## src/rtl/fwd_hazard_ctrl_if.sv

```systemverilog
`default_nettype none
// ============================================================================
// Module : fwd_hazard_ctrl_if  -- ID-stage hazard/forwarding bus bundle
// Rev    : 1.0
// ============================================================================
interface fwd_hazard_ctrl_if #(
    parameter int REG_W = 5,
    parameter int CNT_W = 16
);
    logic             hold;
    logic             flush;
    logic             id_valid;
    logic [REG_W-1:0] id_rn;
    logic [REG_W-1:0] id_rm;
    logic             id_use_rn;
    logic             id_use_rm;
    logic [REG_W-1:0] id_rd;
    logic             id_regwrite;
    logic             id_memread;
    logic [1:0]       ex_fwd_a;
    logic [1:0]       ex_fwd_b;
    logic             load_stall;
    logic [CNT_W-1:0] stall_count;

    modport master (
        output hold, flush, id_valid, id_rn, id_rm, id_use_rn, id_use_rm,
               id_rd, id_regwrite, id_memread,
        input  ex_fwd_a, ex_fwd_b, load_stall, stall_count
    );

    modport slave (
        input  hold, flush, id_valid, id_rn, id_rm, id_use_rn, id_use_rm,
               id_rd, id_regwrite, id_memread,
        output ex_fwd_a, ex_fwd_b, load_stall, stall_count
    );
endinterface
`default_nettype wire

```

## src/rtl/fwd_hazard_ctrl.sv

```systemverilog
`default_nettype none
// ============================================================================
// Module : fwd_hazard_ctrl  -- forwarding select / load-use stall controller
// Option : FWD_REGFILE_BYPASS_EN (regfile write-before-read, WB match -> 00)
// Rev    : 1.0
// ============================================================================
module fwd_hazard_ctrl #(
    parameter int REG_W    = 5,
    parameter int ZERO_REG = 31,
    parameter int CNT_W    = 16
) (
    input  logic             clk,
    input  logic             reset,
    fwd_hazard_ctrl_if.slave bus
);

    localparam logic [REG_W-1:0] c_ZERO    = REG_W'(ZERO_REG);
    localparam logic [1:0]       c_SEL_RF  = 2'b00;
    localparam logic [1:0]       c_SEL_EX  = 2'b01;
    localparam logic [1:0]       c_SEL_MEM = 2'b10;
`ifdef FWD_REGFILE_BYPASS_EN
    localparam logic [1:0]       c_SEL_WB  = 2'b00;
`else
    localparam logic [1:0]       c_SEL_WB  = 2'b11;
`endif

    typedef struct packed {
        logic             v;
        logic             wr;
        logic             ld;
        logic [REG_W-1:0] rd;
    } slot_t;

    slot_t            ex_q, mem_q, wb_q, ex_d;
    logic [1:0]       fwd_a_q, fwd_a_d, fwd_b_q, fwd_b_d;
    logic [CNT_W-1:0] stall_cnt_q, stall_cnt_d;

    logic             w_rn_qual, w_rm_qual;
    logic [1:0]       w_sel_a, w_sel_b;
    logic             w_load_stall;

    function automatic logic writing(input slot_t s);
        return s.v & s.wr & (s.rd != c_ZERO);
    endfunction

    // Nearest in-flight producer wins.
    function automatic logic [1:0] fwd_sel(input logic qual, input logic [REG_W-1:0] src,
                                           input slot_t ex, input slot_t mem, input slot_t wb);
        logic [1:0] sel;
        sel = c_SEL_RF;
        if (qual) begin
            if (writing(ex) && ex.rd == src)        sel = c_SEL_EX;
            else if (writing(mem) && mem.rd == src) sel = c_SEL_MEM;
            else if (writing(wb) && wb.rd == src)   sel = c_SEL_WB;
        end
        return sel;
    endfunction

    always_comb begin
        w_rn_qual = bus.id_use_rn & bus.id_valid & (bus.id_rn != c_ZERO);
        w_rm_qual = bus.id_use_rm & bus.id_valid & (bus.id_rm != c_ZERO);
        w_sel_a   = fwd_sel(w_rn_qual, bus.id_rn, ex_q, mem_q, wb_q);
        w_sel_b   = fwd_sel(w_rm_qual, bus.id_rm, ex_q, mem_q, wb_q);

        // A load in EX cannot forward yet; a flushed consumer needs no stall.
        w_load_stall = bus.id_valid & ex_q.v & ex_q.ld & (ex_q.rd != c_ZERO)
                     & ((w_rn_qual & (bus.id_rn == ex_q.rd)) | (w_rm_qual & (bus.id_rm == ex_q.rd)))
                     & ~bus.flush;
    end

    always_comb begin
        ex_d        = '0;
        fwd_a_d     = c_SEL_RF;
        fwd_b_d     = c_SEL_RF;
        stall_cnt_d = stall_cnt_q;

        if (!(bus.flush || w_load_stall)) begin
            ex_d.v  = bus.id_valid;
            ex_d.wr = bus.id_regwrite;
            ex_d.ld = bus.id_memread;
            ex_d.rd = bus.id_rd;
            fwd_a_d = w_sel_a;
            fwd_b_d = w_sel_b;
        end

        if (w_load_stall && (stall_cnt_q != '1)) begin
            stall_cnt_d = stall_cnt_q + CNT_W'(1);
        end
    end

    always_ff @(posedge clk) begin
        if (!reset) begin
            ex_q        <= '0;
            mem_q       <= '0;
            wb_q        <= '0;
            fwd_a_q     <= c_SEL_RF;
            fwd_b_q     <= c_SEL_RF;
            stall_cnt_q <= '0;
        end else if (!bus.hold) begin
            wb_q        <= mem_q;
            mem_q       <= ex_q;
            ex_q        <= ex_d;
            fwd_a_q     <= fwd_a_d;
            fwd_b_q     <= fwd_b_d;
            stall_cnt_q <= stall_cnt_d;
        end
    end

    assign bus.ex_fwd_a    = fwd_a_q;
    assign bus.ex_fwd_b    = fwd_b_q;
    assign bus.load_stall  = w_load_stall;
    assign bus.stall_count = stall_cnt_q;

endmodule
`default_nettype wire

```

## src/flat_wrapper.sv

```systemverilog
// flat-port wrapper written by rule: the top's interface ports become plain ports
module fwd_hazard_ctrl_flat 
#(
    parameter int REG_W    = 5,
    parameter int ZERO_REG = 31,
    parameter int CNT_W    = 16
)
  (clk, reset, bus_hold, bus_flush, bus_id_valid, bus_id_rn, bus_id_rm, bus_id_use_rn, bus_id_use_rm, bus_id_rd, bus_id_regwrite, bus_id_memread, bus_ex_fwd_a, bus_ex_fwd_b, bus_load_stall, bus_stall_count);
  fwd_hazard_ctrl_if #(.REG_W(REG_W), .CNT_W(CNT_W)) bus_i ();
  input  logic clk;
  input  logic reset;
  input wire logic [$bits(bus_i.hold)-1:0] bus_hold;
  input wire logic [$bits(bus_i.flush)-1:0] bus_flush;
  input wire logic [$bits(bus_i.id_valid)-1:0] bus_id_valid;
  input wire logic [$bits(bus_i.id_rn)-1:0] bus_id_rn;
  input wire logic [$bits(bus_i.id_rm)-1:0] bus_id_rm;
  input wire logic [$bits(bus_i.id_use_rn)-1:0] bus_id_use_rn;
  input wire logic [$bits(bus_i.id_use_rm)-1:0] bus_id_use_rm;
  input wire logic [$bits(bus_i.id_rd)-1:0] bus_id_rd;
  input wire logic [$bits(bus_i.id_regwrite)-1:0] bus_id_regwrite;
  input wire logic [$bits(bus_i.id_memread)-1:0] bus_id_memread;
  output wire logic [$bits(bus_i.ex_fwd_a)-1:0] bus_ex_fwd_a;
  output wire logic [$bits(bus_i.ex_fwd_b)-1:0] bus_ex_fwd_b;
  output wire logic [$bits(bus_i.load_stall)-1:0] bus_load_stall;
  output wire logic [$bits(bus_i.stall_count)-1:0] bus_stall_count;
  assign bus_i.hold = bus_hold;
  assign bus_i.flush = bus_flush;
  assign bus_i.id_valid = bus_id_valid;
  assign bus_i.id_rn = bus_id_rn;
  assign bus_i.id_rm = bus_id_rm;
  assign bus_i.id_use_rn = bus_id_use_rn;
  assign bus_i.id_use_rm = bus_id_use_rm;
  assign bus_i.id_rd = bus_id_rd;
  assign bus_i.id_regwrite = bus_id_regwrite;
  assign bus_i.id_memread = bus_id_memread;
  assign bus_ex_fwd_a = bus_i.ex_fwd_a;
  assign bus_ex_fwd_b = bus_i.ex_fwd_b;
  assign bus_load_stall = bus_i.load_stall;
  assign bus_stall_count = bus_i.stall_count;
  fwd_hazard_ctrl #(.REG_W(REG_W), .ZERO_REG(ZERO_REG), .CNT_W(CNT_W)) u_core (.clk(clk), .reset(reset), .bus(bus_i));
endmodule
```

## config.mk

```make
export PLATFORM = ihp-sg13g2
export DESIGN_NAME = fwd_hazard_ctrl_flat
export DESIGN_NICKNAME = d
export VERILOG_FILES = /design/src/rtl/fwd_hazard_ctrl_if.sv /design/src/rtl/fwd_hazard_ctrl.sv /design/src/flat_wrapper.sv
export SDC_FILE = /design/constraint.sdc
export NUM_CORES = 1
export LEC_CHECK = 0
export BUFFER_PORTS_ARGS = -buffer_cell sg13g2_buf_2
export CELL_PAD_IN_SITES_DETAIL_PLACEMENT = 1
export CELL_PAD_IN_SITES_GLOBAL_PLACEMENT = 1
export CORE_MARGIN = 20
export CORE_UTILIZATION = 48
export CTS_CLUSTER_DIAMETER = 100
export DETAILED_ROUTE_END_ITERATION = 10
export PLACE_DENSITY_LB_ADDON = 0.1
export SYNTH_ARGS = -nofsm -noshare
export SYNTH_HDL_FRONTEND = slang
export SYNTH_SLANG_ARGS = --single-unit
```

## constraint.sdc

```tcl
create_clock -name clk -period 2 [get_ports clk]
set_input_delay 0.2 -clock clk [delete_from_list [all_inputs] [get_ports clk]]
set_output_delay 0.2 -clock clk [all_outputs]
set_load 0.02 [all_outputs]
```

==> metrics, run 1 <==
status finished, final reports clean; Starting Density 0.4972; Cells after Synth 297; setup bufs post-CTS 0; CP top delay family simple AND/OR/NAND/NOR gates; Buf+Inv Stages, Crit Path 3; synth warn 1; Final Hold Fails 0; Clock Pin Slew Worst Setup and Hold Paths 0.04 ns; layout cell share with drive strength beyond 1 0.1475; Root Buffer buf_4; total CTS buffers 9; Slowest-stage cell, CP dfrbpq_1; largest net degree at the start of global routing 9; RSZ-0062 raised after global routing no; Min Hold Slack roughly 0.15 ns; hpwl dp 7921 µm; crit path launch type register; Via Count between 2,000 and 2,500; WL final slightly below 10,000 µm; commonest cells after routing, fill and taps aside nand2_1 (52), buf_2 (44), dfrbpq_1 (42), tiehi (42), a21oi_1 (33); Final ANT Viol Nets 0; area of the die around 19,000 µm²; CTS H-tree lvls 3; top cells by area, synth dfrbpq_1 (45%), nand2_1 (8.3%), a21oi_1 (6.6%); Final Skew a little over 0.007 ns; sequential fraction of the synthesis area 0.4516; CP max stage delay 0.26 ns; P_leak 0.2137 µW; Rows 25; Synth area leader dfrbpq_1; critical path cell sequence xor2_1 -> nor4_1 -> a22oi_1 -> or2_1 -> buf_1 -> inv_1 -> buf_2; setup violators final 0; worst min path class input pin to register; Layout Nets 420; commonest non-fill, non-tap cell in the layout nand2_1; crit-path max FO 8; GRT Overall Usage 0.07305; Routability Congestion 0.5041; critical path class register to output pin; layout filler cell count 639; syn avg cell area between 15 and 20 µm²; period utilisation layout 0.8162; Setup TNS 0 ns; # clock sinks 42; first-pass GRT wire length 15,930 µm; io pins 45; Power Density 300.0 nW/µm²; die height 137.4 µm; Tmin final roughly 1.6 ns; TritonRoute pass-1 iters 4; Core ar. 9163 µm²; drt wl/cell between 20 and 25 µm; max-slew violations 0; gr ovfl total 0; Max Freq 0.6126 GHz; TritonCTS clock tree done; Worst Path Required 1.80 ns; initial DRC count 103; CP Capture Type output pin; peak supply drop 2.711 mV; # DRC 0; Yosys cell types 28; die width ~140 µm; Post-Syn Area about 4600 µm²; n_diodes 0; post-cts gate resize count 0; worst reg-to-reg setup slack 0.43 ns; CP arrival around 1.4 ns; initial antenna violation count 0; clock latency at the later pin of the worst-skew pair 0.23 ns; area growth from synthesis to layout 19.35%; Via density 5.468; Yosys reg bits 42; Synth top area share 0.4516; Worst-Margin Slew roughly 0.38 ns; tap cell count 0; maximum clock path buffer count 2; I/O Buffers 44; vias in the first global route 2,481; Rel. slew slack 0.8485; Max Cap Viol 0; Hold Buf Count CTS 0; pins over their fanout limit 0
path summary, 6_finish.rpt:
check,start,endpoint,cells past startpoint
worst min register to register,u_core.wb_q[7],u_core.wb_q[7],2
worst max-delay path,u_core.ex_q[1],bus_load_stall,7
worst min-delay path,bus_id_regwrite,u_core.ex_q[6],3
worst max register to register,u_core.ex_q[2],u_core.bus.stall_count[7],6
logic make-up after synthesis:
family / synth area share
muxes: 0.02788
other: 0.001593
and+or+nand+nor: 0.2732
buffers and inverters: 0.03266
DFF: 0.4516
AOI/OAI and AO/OA: 0.1143
xor gates and xnor gates: 0.09877
worst reg2reg max path, delay by kind of cell, from the launching register on:
kind | cells | stage delay, ns
and+or+nand+nor | 4 | 0.93
DFF | 1 | 0.24
muxes | 1 | 0.16
AOI/OAI and AO/OA | 1 | 0.12
synth_stat cells:
cell / n
nor3_2: 3
a21oi_2: 1
dfrbpq_1: 42
a21o_1: 4
and3_1: 2
nand4_1: 8
o21ai_1: 10
and2_1: 14
nor2_1: 15
nor3_1: 2
nor4_1: 7
xor2_1: 18
xnor2_1: 13
nand3_1: 19
nand2_1: 52
a21oi_1: 33
inv_2: 1
nor2b_1: 1
and4_1: 7
a221oi_1: 3
mux2_1: 7
or2_2: 1
buf_1: 12
nand2b_1: 5
tiehi: 1
inv_1: 10
a22oi_1: 2
or2_1: 4
metal layers:
layer,wire length (µm),share of wire,track usage
Metal4,57,0.0059,0
Metal2,5352,0.56,0.1854
Metal5,0,0,0
Metal3,4232,0.44,0.1154
registers in the layout, summed over array words and instances, names as in the netlist:
name                    flops
u_core.bus.stall_count     16
u_core.ex_q                 8
u_core.mem_q                7
u_core.wb_q                 7
u_core.bus.ex_fwd_a         2
u_core.bus.ex_fwd_b         2
final cells by class:
| type | count | area (µm²) | share of cell area |
|---|---|---|---|
| timing repair buffer | 59 | 508.0 | 0.09343 |
| clock inverter | 6 | 32.66 | 0.006006 |
| sequential | 42 | 2058 | 0.3784 |
| tie | 42 | 304.8 | 0.05606 |
| multi-input combinational | 231 | 2342 | 0.4308 |
| clock buffer | 9 | 130.6 | 0.02402 |
| inverter | 11 | 61.69 | 0.01134 |
report_power, final:
group / switching (µW) / total (µW) / internal, µW
Sequential: 8.76 / 1150 / 1140
Clock: 202 / 376 / 174
Combinational: 63.0 / 102 / 39.0
Total: 273 / 1630 / 1360
metrics by stage:
step	cells	instance area, µm²	power (µW)	utilization	worst slack [ns]
after global placement	385	5274	1264	0.5756	0.4692
after detailed placement	385	5274	1268	0.5756	0.4260
final	400	5438	1631	0.5935	0.3676
after global routing	400	5438	1691	0.5935	0.2036
after floorplan	338	4854	1225	-	0.6882
after CTS	400	5438	1640	0.5935	0.3521
No activity file was read; power rests on OpenSTA's default activity.
==> run 2: changes to the inputs <==
--- a/config.mk
+++ b/config.mk
@@ -5,11 +5,12 @@
 export SDC_FILE = /design/constraint.sdc
 export NUM_CORES = 1
 export LEC_CHECK = 0
+export ABC_AREA = 1
 export BUFFER_PORTS_ARGS = -buffer_cell sg13g2_buf_2
 export CELL_PAD_IN_SITES_DETAIL_PLACEMENT = 1
 export CELL_PAD_IN_SITES_GLOBAL_PLACEMENT = 1
 export CORE_MARGIN = 20
-export CORE_UTILIZATION = 48
+export CORE_UTILIZATION = 40
 export CTS_CLUSTER_DIAMETER = 100
 export DETAILED_ROUTE_END_ITERATION = 10
 export PLACE_DENSITY_LB_ADDON = 0.1
==> constraint.sdc (replaced) <==
create_clock -name clk -period 1.4 [get_ports clk]
set_input_delay 0.14 -clock clk [delete_from_list [all_inputs] [get_ports clk]]
set_output_delay 0.14 -clock clk [all_outputs]
set_load 0.02 [all_outputs]
==> run 2 against run 1 <==
The flow now finishes with violations (setup timing). Critical path depth increased by 5. Wire length up 6.8%. Synthesized cell count grew 2.4%. Critical path type is now register to register. Clock skew up 0.0014 ns. Global-route usage decreased by 0.57 points. Via count rose by 8.2%. Non-clock buffer count grew 52. Largest cell class unchanged.
==> metrics, run 2 <==
n_diodes 0 (unchanged); Final Hold Fails 0 (unchanged); Design Area, Final 5982 µm² (+10%); Final Skew 0.008490 ns (+0.001368 ns); most frequent cell on the critical path nor3_2; Layout Nets 480 (+14%); critical path class register to register; Largest register FFs 16 (unchanged); Metal2 wire length 5735 µm (+7.2%); RSZ-0062 raised after global routing yes; Yosys reg bits 42 (unchanged); die width 146.4 µm (+6.5%); commonest non-fill, non-tap cell in the layout buf_2; Buf+Inv Stages, Crit Path 4 (+1); period utilisation layout 1.141; top cells by area, synth dfrbpq_1 (45%), a21oi_1 (8.4%), nand2_1 (6.1%); Top FF cell, synth dfrbpq_1; placed cells 429 (+11%); CP top delay family simple AND/OR/NAND/NOR gates; die height 146.4 µm (+6.5%); failing checks setup timing; commonest cells after routing, fill and taps aside buf_2 (53), buf_1 (51), tiehi (42), a21oi_1 (38), dfrbpq_1 (35); Yosys cell types 26 (-7.1%); Final WS setup -0.1971 ns (-0.5647 ns); tap cell count 0 (unchanged); Routability Congestion 0.4833 (-4.1%); Rel. slew slack 0.9233 (+0.07480); CTS H-tree lvls 3 (unchanged); Metal4 wire length 59 µm (+3.5%); DR WL Metal3 4496 µm (+6.2%); syn avg cell area 14.89 µm² (-2.9%); GRT Overall Usage 0.06731 (-0.005738); synth warn 1 (unchanged); CP arrival 1.69 ns (+0.26 ns); Starting Density 0.4181 (-0.07909); gr ovfl total 0 (unchanged); worst min path class input pin to register; total CTS buffers 9 (unchanged); setup violators final 17 (+17); largest net degree at the start of global routing 9 (unchanged); initial DRC count 104 (+0.97%); crit path launch type register; Max Freq 0.6261 GHz; Post-synth top cells a21oi_1 (42), dfrbpq_1 (42), nand2_1 (38); TritonRoute pass-1 iters 4 (unchanged); critical path cell sequence inv_16 -> nor3_2 -> nand4_1 -> buf_2 -> nor3_2 -> nand3_1 -> nor3_2 -> nand3_1 -> buf_4 -> buf_2 -> nor2b_1 -> nor3_1; Worst Path Required 1.50 ns (-0.30 ns); I/O Buffers 44 (unchanged); Core ar. 10,830 µm² (+18%); first-pass GRT wire length 16,470 µm (+3.4%); CP max stage delay 0.25 ns (about the same); Via density 5.146 (-5.9%); Final ANT Viol Nets 0 (unchanged); area of the die 21,430 µm² (+13%); Root Buffer buf_4; layout cell share with drive strength beyond 1 0.2304 (+0.08293); WL final 10,300 µm (+6.8%); io pins 45 (unchanged); # DRC 0 (unchanged); TritonCTS clock tree done; initial antenna violation count 0 (unchanged); status finished with violations; maximum clock path buffer count 2 (unchanged); clock latency at the later pin of the worst-skew pair 0.23 ns (about the same); crit-path max FO 5 (-3); post-layout util 0.5525 (-0.04093); Max Cap Viol 0 (unchanged); pins over their fanout limit 0 (unchanged); # clock sinks 42 (unchanged); Synth top area share 0.4545 (+0.002889); area of placed instances 5528 µm² (+4.8%); max-slew violations 0 (unchanged); vias in the first global route 2,579 (+4.0%); Clock Pin Slew Worst Setup and Hold Paths 0.05 ns (about the same); Slowest-stage cell, CP dfrbpq_2; Worst-Margin Slew 0.1924 ns (-0.1876 ns); Power Density 406.4 nW/µm² (+35%); Tmin final 1.597 ns; hpwl dp 8155 µm (+3.0%); Post-Syn Area 4527 µm² (-0.64%); final std cells w/o fill 460 (+15%); area growth from synthesis to layout 32.14%; CP Capture Type register; P_leak 0.2819 µW (+32%); sequential fraction of the synthesis area 0.4545 (+0.002889); Cells after Synth 304 (+2.4%); Via Count 2,367 (+8.2%); Rows 27 (+8.0%); drt wl/cell 22.38 µm (-7.1%); peak supply drop 6.121 mV (+130%); Synth area leader dfrbpq_1
==> run 2: cell count changes in the layout (fill, tap and decap cells not counted), sizes merged, moves of 5 or more <==
cell | previous run | this run
nor4 | 7 | 2
and2 | 14 | 1
inv | 17 | 35
and4 | 7 | 2
buf | 68 | 120
o21ai | 10 | 20
nor3 | 5 | 11
a21oi | 34 | 42
nand2 | 52 | 40
nor2b | 1 | 14
mux2 | 7 | 0
==> run 2: routing by layer <==
metal / GRT usage / share of wire / vias up
Metal3: 0.1054 / 0.44 / 14
Metal5: 0 / 0.00039 / -
Metal1: - / - / 1309
Metal2: 0.1720 / 0.56 / 1042
Metal4: 0 / 0.0057 / 2
==> run 2: layout make-up <==
class                           instances  area [µm²]
Clock inverter                          6       32.66
Sequential cell                        42        2070
Fill cell                             790        4844
Inverter                               29       192.3
Tie cell                               42       304.8
Multi-Input combinational cell        221        2253
Timing Repair Buffer                  111       997.9
Clock buffer                            9       130.6
==> run 2: what timing repair did <==
item / 4_1_cts / 5_1_grt
pin swaps: 11 / 8
hold buffers: 0 / 0
setup endpoints to repair: 19 / 29
endpoints found under the hold margin: 0 / 0
setup buffers: 16 / 7
resized for setup: 22 / 16
==> run 2: cells by family (layout without fill, tap and decap cells) <==
family	count (synthesis)	count (layout)	share of synthesized area
compound gates	62	62	0.1242
flops	42	42	0.4545
buf+inv	40	155	0.06453
xor+xnor	35	35	0.1122
simple gates	124	124	0.2429
other cells	1	42	0.001603
==> run 2: power by group <==
part / internal (µW) / switching (µW)
Sequential: 1660 / 21.6
Combinational: 87.2 / 112
Clock: 250 / 300
Total: 2000 / 434
==> run 2: worst paths after layout <==
check,depth (start not counted),start,slack [ns],to
setup reg to reg,12,u_core.bus.stall_count[2],-0.20,u_core.bus.stall_count[14]
hold / removal,3,bus_id_regwrite,0.09,u_core.ex_q[6]
hold reg to reg,2,u_core.bus.stall_count[6],0.31,u_core.bus.stall_count[6]
setup / recovery,12,u_core.bus.stall_count[2],-0.20,u_core.bus.stall_count[14]
==> run 2: stage by stage <==
stage,total power (µW),worst slack [ns],hold WS (ns),TNS [ns]
after CTS,2442,-0.1350,0.08229,-1.574
after global routing,2522,-0.3350,0.07103,-5.417
after detailed placement,1891,-0.2021,0.3075,-2.523
after floorplan,1810,-0.1237,0.2560,-1.280
final,2431,-0.1971,0.08889,-2.659
after global placement,1885,-0.09670,0.3057,-1.128
==> run 2: worst reg2reg max path, delay by kind of cell, from the launching register on <==
kind	cells	stage delay (ns)
buffers and inverters	4	0.37
flip-flops	1	0.25
AND/OR/NAND/NOR	8	0.86
==> run 3: changes to the inputs <==
--- a/config.mk
+++ b/config.mk
@@ -12,8 +12,10 @@
 export CORE_MARGIN = 20
 export CORE_UTILIZATION = 40
 export CTS_CLUSTER_DIAMETER = 100
+export CTS_CLUSTER_SIZE = 5
 export DETAILED_ROUTE_END_ITERATION = 10
 export PLACE_DENSITY_LB_ADDON = 0.1
+export SKIP_LAST_GASP = 1
 export SYNTH_ARGS = -nofsm -noshare
 export SYNTH_HDL_FRONTEND = slang
 export SYNTH_SLANG_ARGS = --single-unit
==> constraint.sdc (replaced) <==
create_clock -name clk -period 1.4 [get_ports clk]
set_input_delay 0.14 -clock clk [delete_from_list [all_inputs] [get_ports clk]]
set_output_delay 0.14 -clock clk [all_outputs]
set_load 0.05 [all_outputs]
==> run 3 against run 2 <==
The flow still finishes with violations (setup timing). Sequential power hardly changed. Flip-flop and latch count stayed put. Total power hardly changed. Critical path type unchanged. Highest routed layer is now Metal4.
==> metrics, run 3 (synthesis gave the netlist of run 2 again) <==
Starting Density 0.4181 (unchanged); worst hold endpoint u_core.ex_q[2]; n_diodes 0 (unchanged); gr ovfl total 0 (unchanged); period utilisation layout 1.113 (-0.02821); Largest register FFs 16 (unchanged); FF-to-FF path depth 11 (-1); first-pass GRT wire length 16,480 µm (about the same); GRT Overall Usage 0.06806 (+0.0007459); Final ANT Viol Nets 0 (unchanged); vias in the first global route 2,564 (-0.58%); RSZ-0062 raised after global routing yes; io pins 45 (unchanged); worst reg-to-reg setup slack -0.16 ns (+0.04 ns); I/O Buffers 44 (unchanged); largest net degree at the start of global routing 9 (unchanged); Metal2 wire length 5817 µm (+1.4%); Final Hold Fails 0 (unchanged); layout cell share with drive strength beyond 1 0.2505 (+0.02011); area of placed instances 5532 µm² (about the same); area of the die 21,430 µm² (unchanged); status finished with violations; initial antenna violation count 0 (unchanged); die height 146.4 µm (unchanged); TritonCTS clock tree done; drt wl/cell 22.92 µm (+2.4%); commonest cells after routing, fill and taps aside buf_2 (50), buf_1 (49), tiehi (42), dfrbpq_1 (35), a21oi_1 (32); Worst-Margin Slew 0.2083 ns (+0.01588 ns); Worst Path Required 1.50 ns (about the same); hpwl dp 8030 µm (-1.5%); critical path class register to register; Rel. slew slack 0.9169 (-0.006333); Core ar. 10,830 µm² (unchanged); area growth from synthesis to layout 32.42%; CP arrival 1.66 ns (-0.03 ns); total CTS buffers 9 (unchanged); initial DRC count 126 (+21%); P_leak 0.2801 µW (-0.64%); peak supply drop 4.028 mV (-34%); Final Skew 0.009310 ns (+0.0008199 ns); Routability Congestion 0.4972 (+2.9%); # DRC 0 (unchanged); Via Count 2,349 (-0.76%); Max Freq 0.6420 GHz (+2.5%); Design Area, Final 5995 µm² (+0.21%); commonest non-fill, non-tap cell in the layout buf_2; crit-path max FO 6 (+1); failing checks setup timing; Metal4 wire length 47 µm (-20%); die width 146.4 µm (unchanged); clock latency at the later pin of the worst-skew pair 0.23 ns (about the same); Clock Pin Slew Worst Setup and Hold Paths 0.05 ns (about the same); crit path launch type register; Final WS setup -0.1576 ns (+0.03949 ns); WL final 10,430 µm (+1.3%); setup violators final 17 (unchanged); DR WL Metal3 4564 µm (+1.5%); Power Density 405.9 nW/µm² (-0.13%); tap cell count 0 (unchanged); maximum clock path buffer count 2 (unchanged); worst min path class input pin to register; Tmin final 1.558 ns (-0.03949 ns); # clock sinks 42 (unchanged); Root Buffer buf_4; Layout Nets 475 (-1.0%); CP Capture Type register; Tot Pwr 2433 µW (about the same); layout filler cell count 792 (+0.25%); max-slew violations 0 (unchanged); worst reg2reg endpoint u_core.bus.stall_count[11]; Max Cap Viol 0 (unchanged); hold_sp bus_id_rd[2]; CTS H-tree lvls 3 (unchanged); Via density 5.163 (+0.33%); Hold Buf Count CTS 0 (unchanged); reg2reg start u_core.bus.stall_count[2]; Rows 27 (unchanged); WHS Path Cells 3 (unchanged); TritonRoute pass-1 iters 4 (unchanged); pins over their fanout limit 0 (unchanged)
## run 3: cell count changes in the layout (fill, tap and decap cells not counted), sizes merged
cell / delta
buf: -5
## run 3: layer usage
metal   GRT usage  part of all wire  vias up
Metal2     0.1711              0.56     1037
Metal4          0            0.0045        0
Metal3     0.1087              0.44       14
Metal1          -                 -     1298
Metal5          0                 0        -
## run 3: timing repair
action	in CTS	in global routing
setup endpoints to repair	17	28
pin swaps	5	9
resized for setup	20	27
setup buffers	5	7
## run 3: critical path, cell delays in order (launching register included)
cell      delay [ns]
dfrbpq_2        0.25
inv_16          0.04
nor3_2          0.11
nand4_1         0.18
nor3_2          0.13
nand3_1         0.14
nor3_2          0.10
nand3_1         0.11
buf_4           0.13
nand2_2         0.11
nand2_2         0.08
a21oi_2         0.06
## run 3: worst max path at each step
stage                              startpoint                         end  slack, ns  cells after the start
floorplan           u_core.bus.stall_count[2]  u_core.bus.stall_count[14]      -0.17                     11
global placement    u_core.bus.stall_count[2]   u_core.bus.stall_count[4]      -0.08                     11
detailed placement  u_core.bus.stall_count[2]  u_core.bus.stall_count[14]      -0.14                     10
CTS                            u_core.ex_q[3]              bus_load_stall      -0.15                      9
global route        u_core.bus.stall_count[2]  u_core.bus.stall_count[11]      -0.31                     11
finish              u_core.bus.stall_count[2]  u_core.bus.stall_count[11]      -0.16                     11
## run 3: where the power goes
group          switching, µW  total [µW]  internal, µW
combinational            118         204          85.4
sequential              21.8        1680          1660
clock                    297         547           249
## run 3: metrics by stage
step	setup WS (ns)	TNS, ns	instances	util	hold slack (ns)
finish	-0.1576	-2.296	455	0.5537	0.08846
floorplan	-0.1712	-1.992	345	-	0.2560
detailed placement	-0.1434	-1.775	430	0.5110	0.3147
global placement	-0.07785	-0.8132	430	0.5110	0.3084
global route	-0.3108	-4.559	455	0.5537	0.07590
CTS	-0.1521	-1.287	449	0.5396	0.07946
## run 3: cell type report
class	instances	area (µm²)	area share
Multi-Input combinational cell	221	2304	0.3844
Sequential cell	42	2070	0.3453
Timing Repair Buffer	106	959.8	0.1601
Tie cell	42	304.8	0.05085
Inverter	29	192.3	0.03208
Clock buffer	9	130.6	0.02179
Clock inverter	6	32.66	0.005448
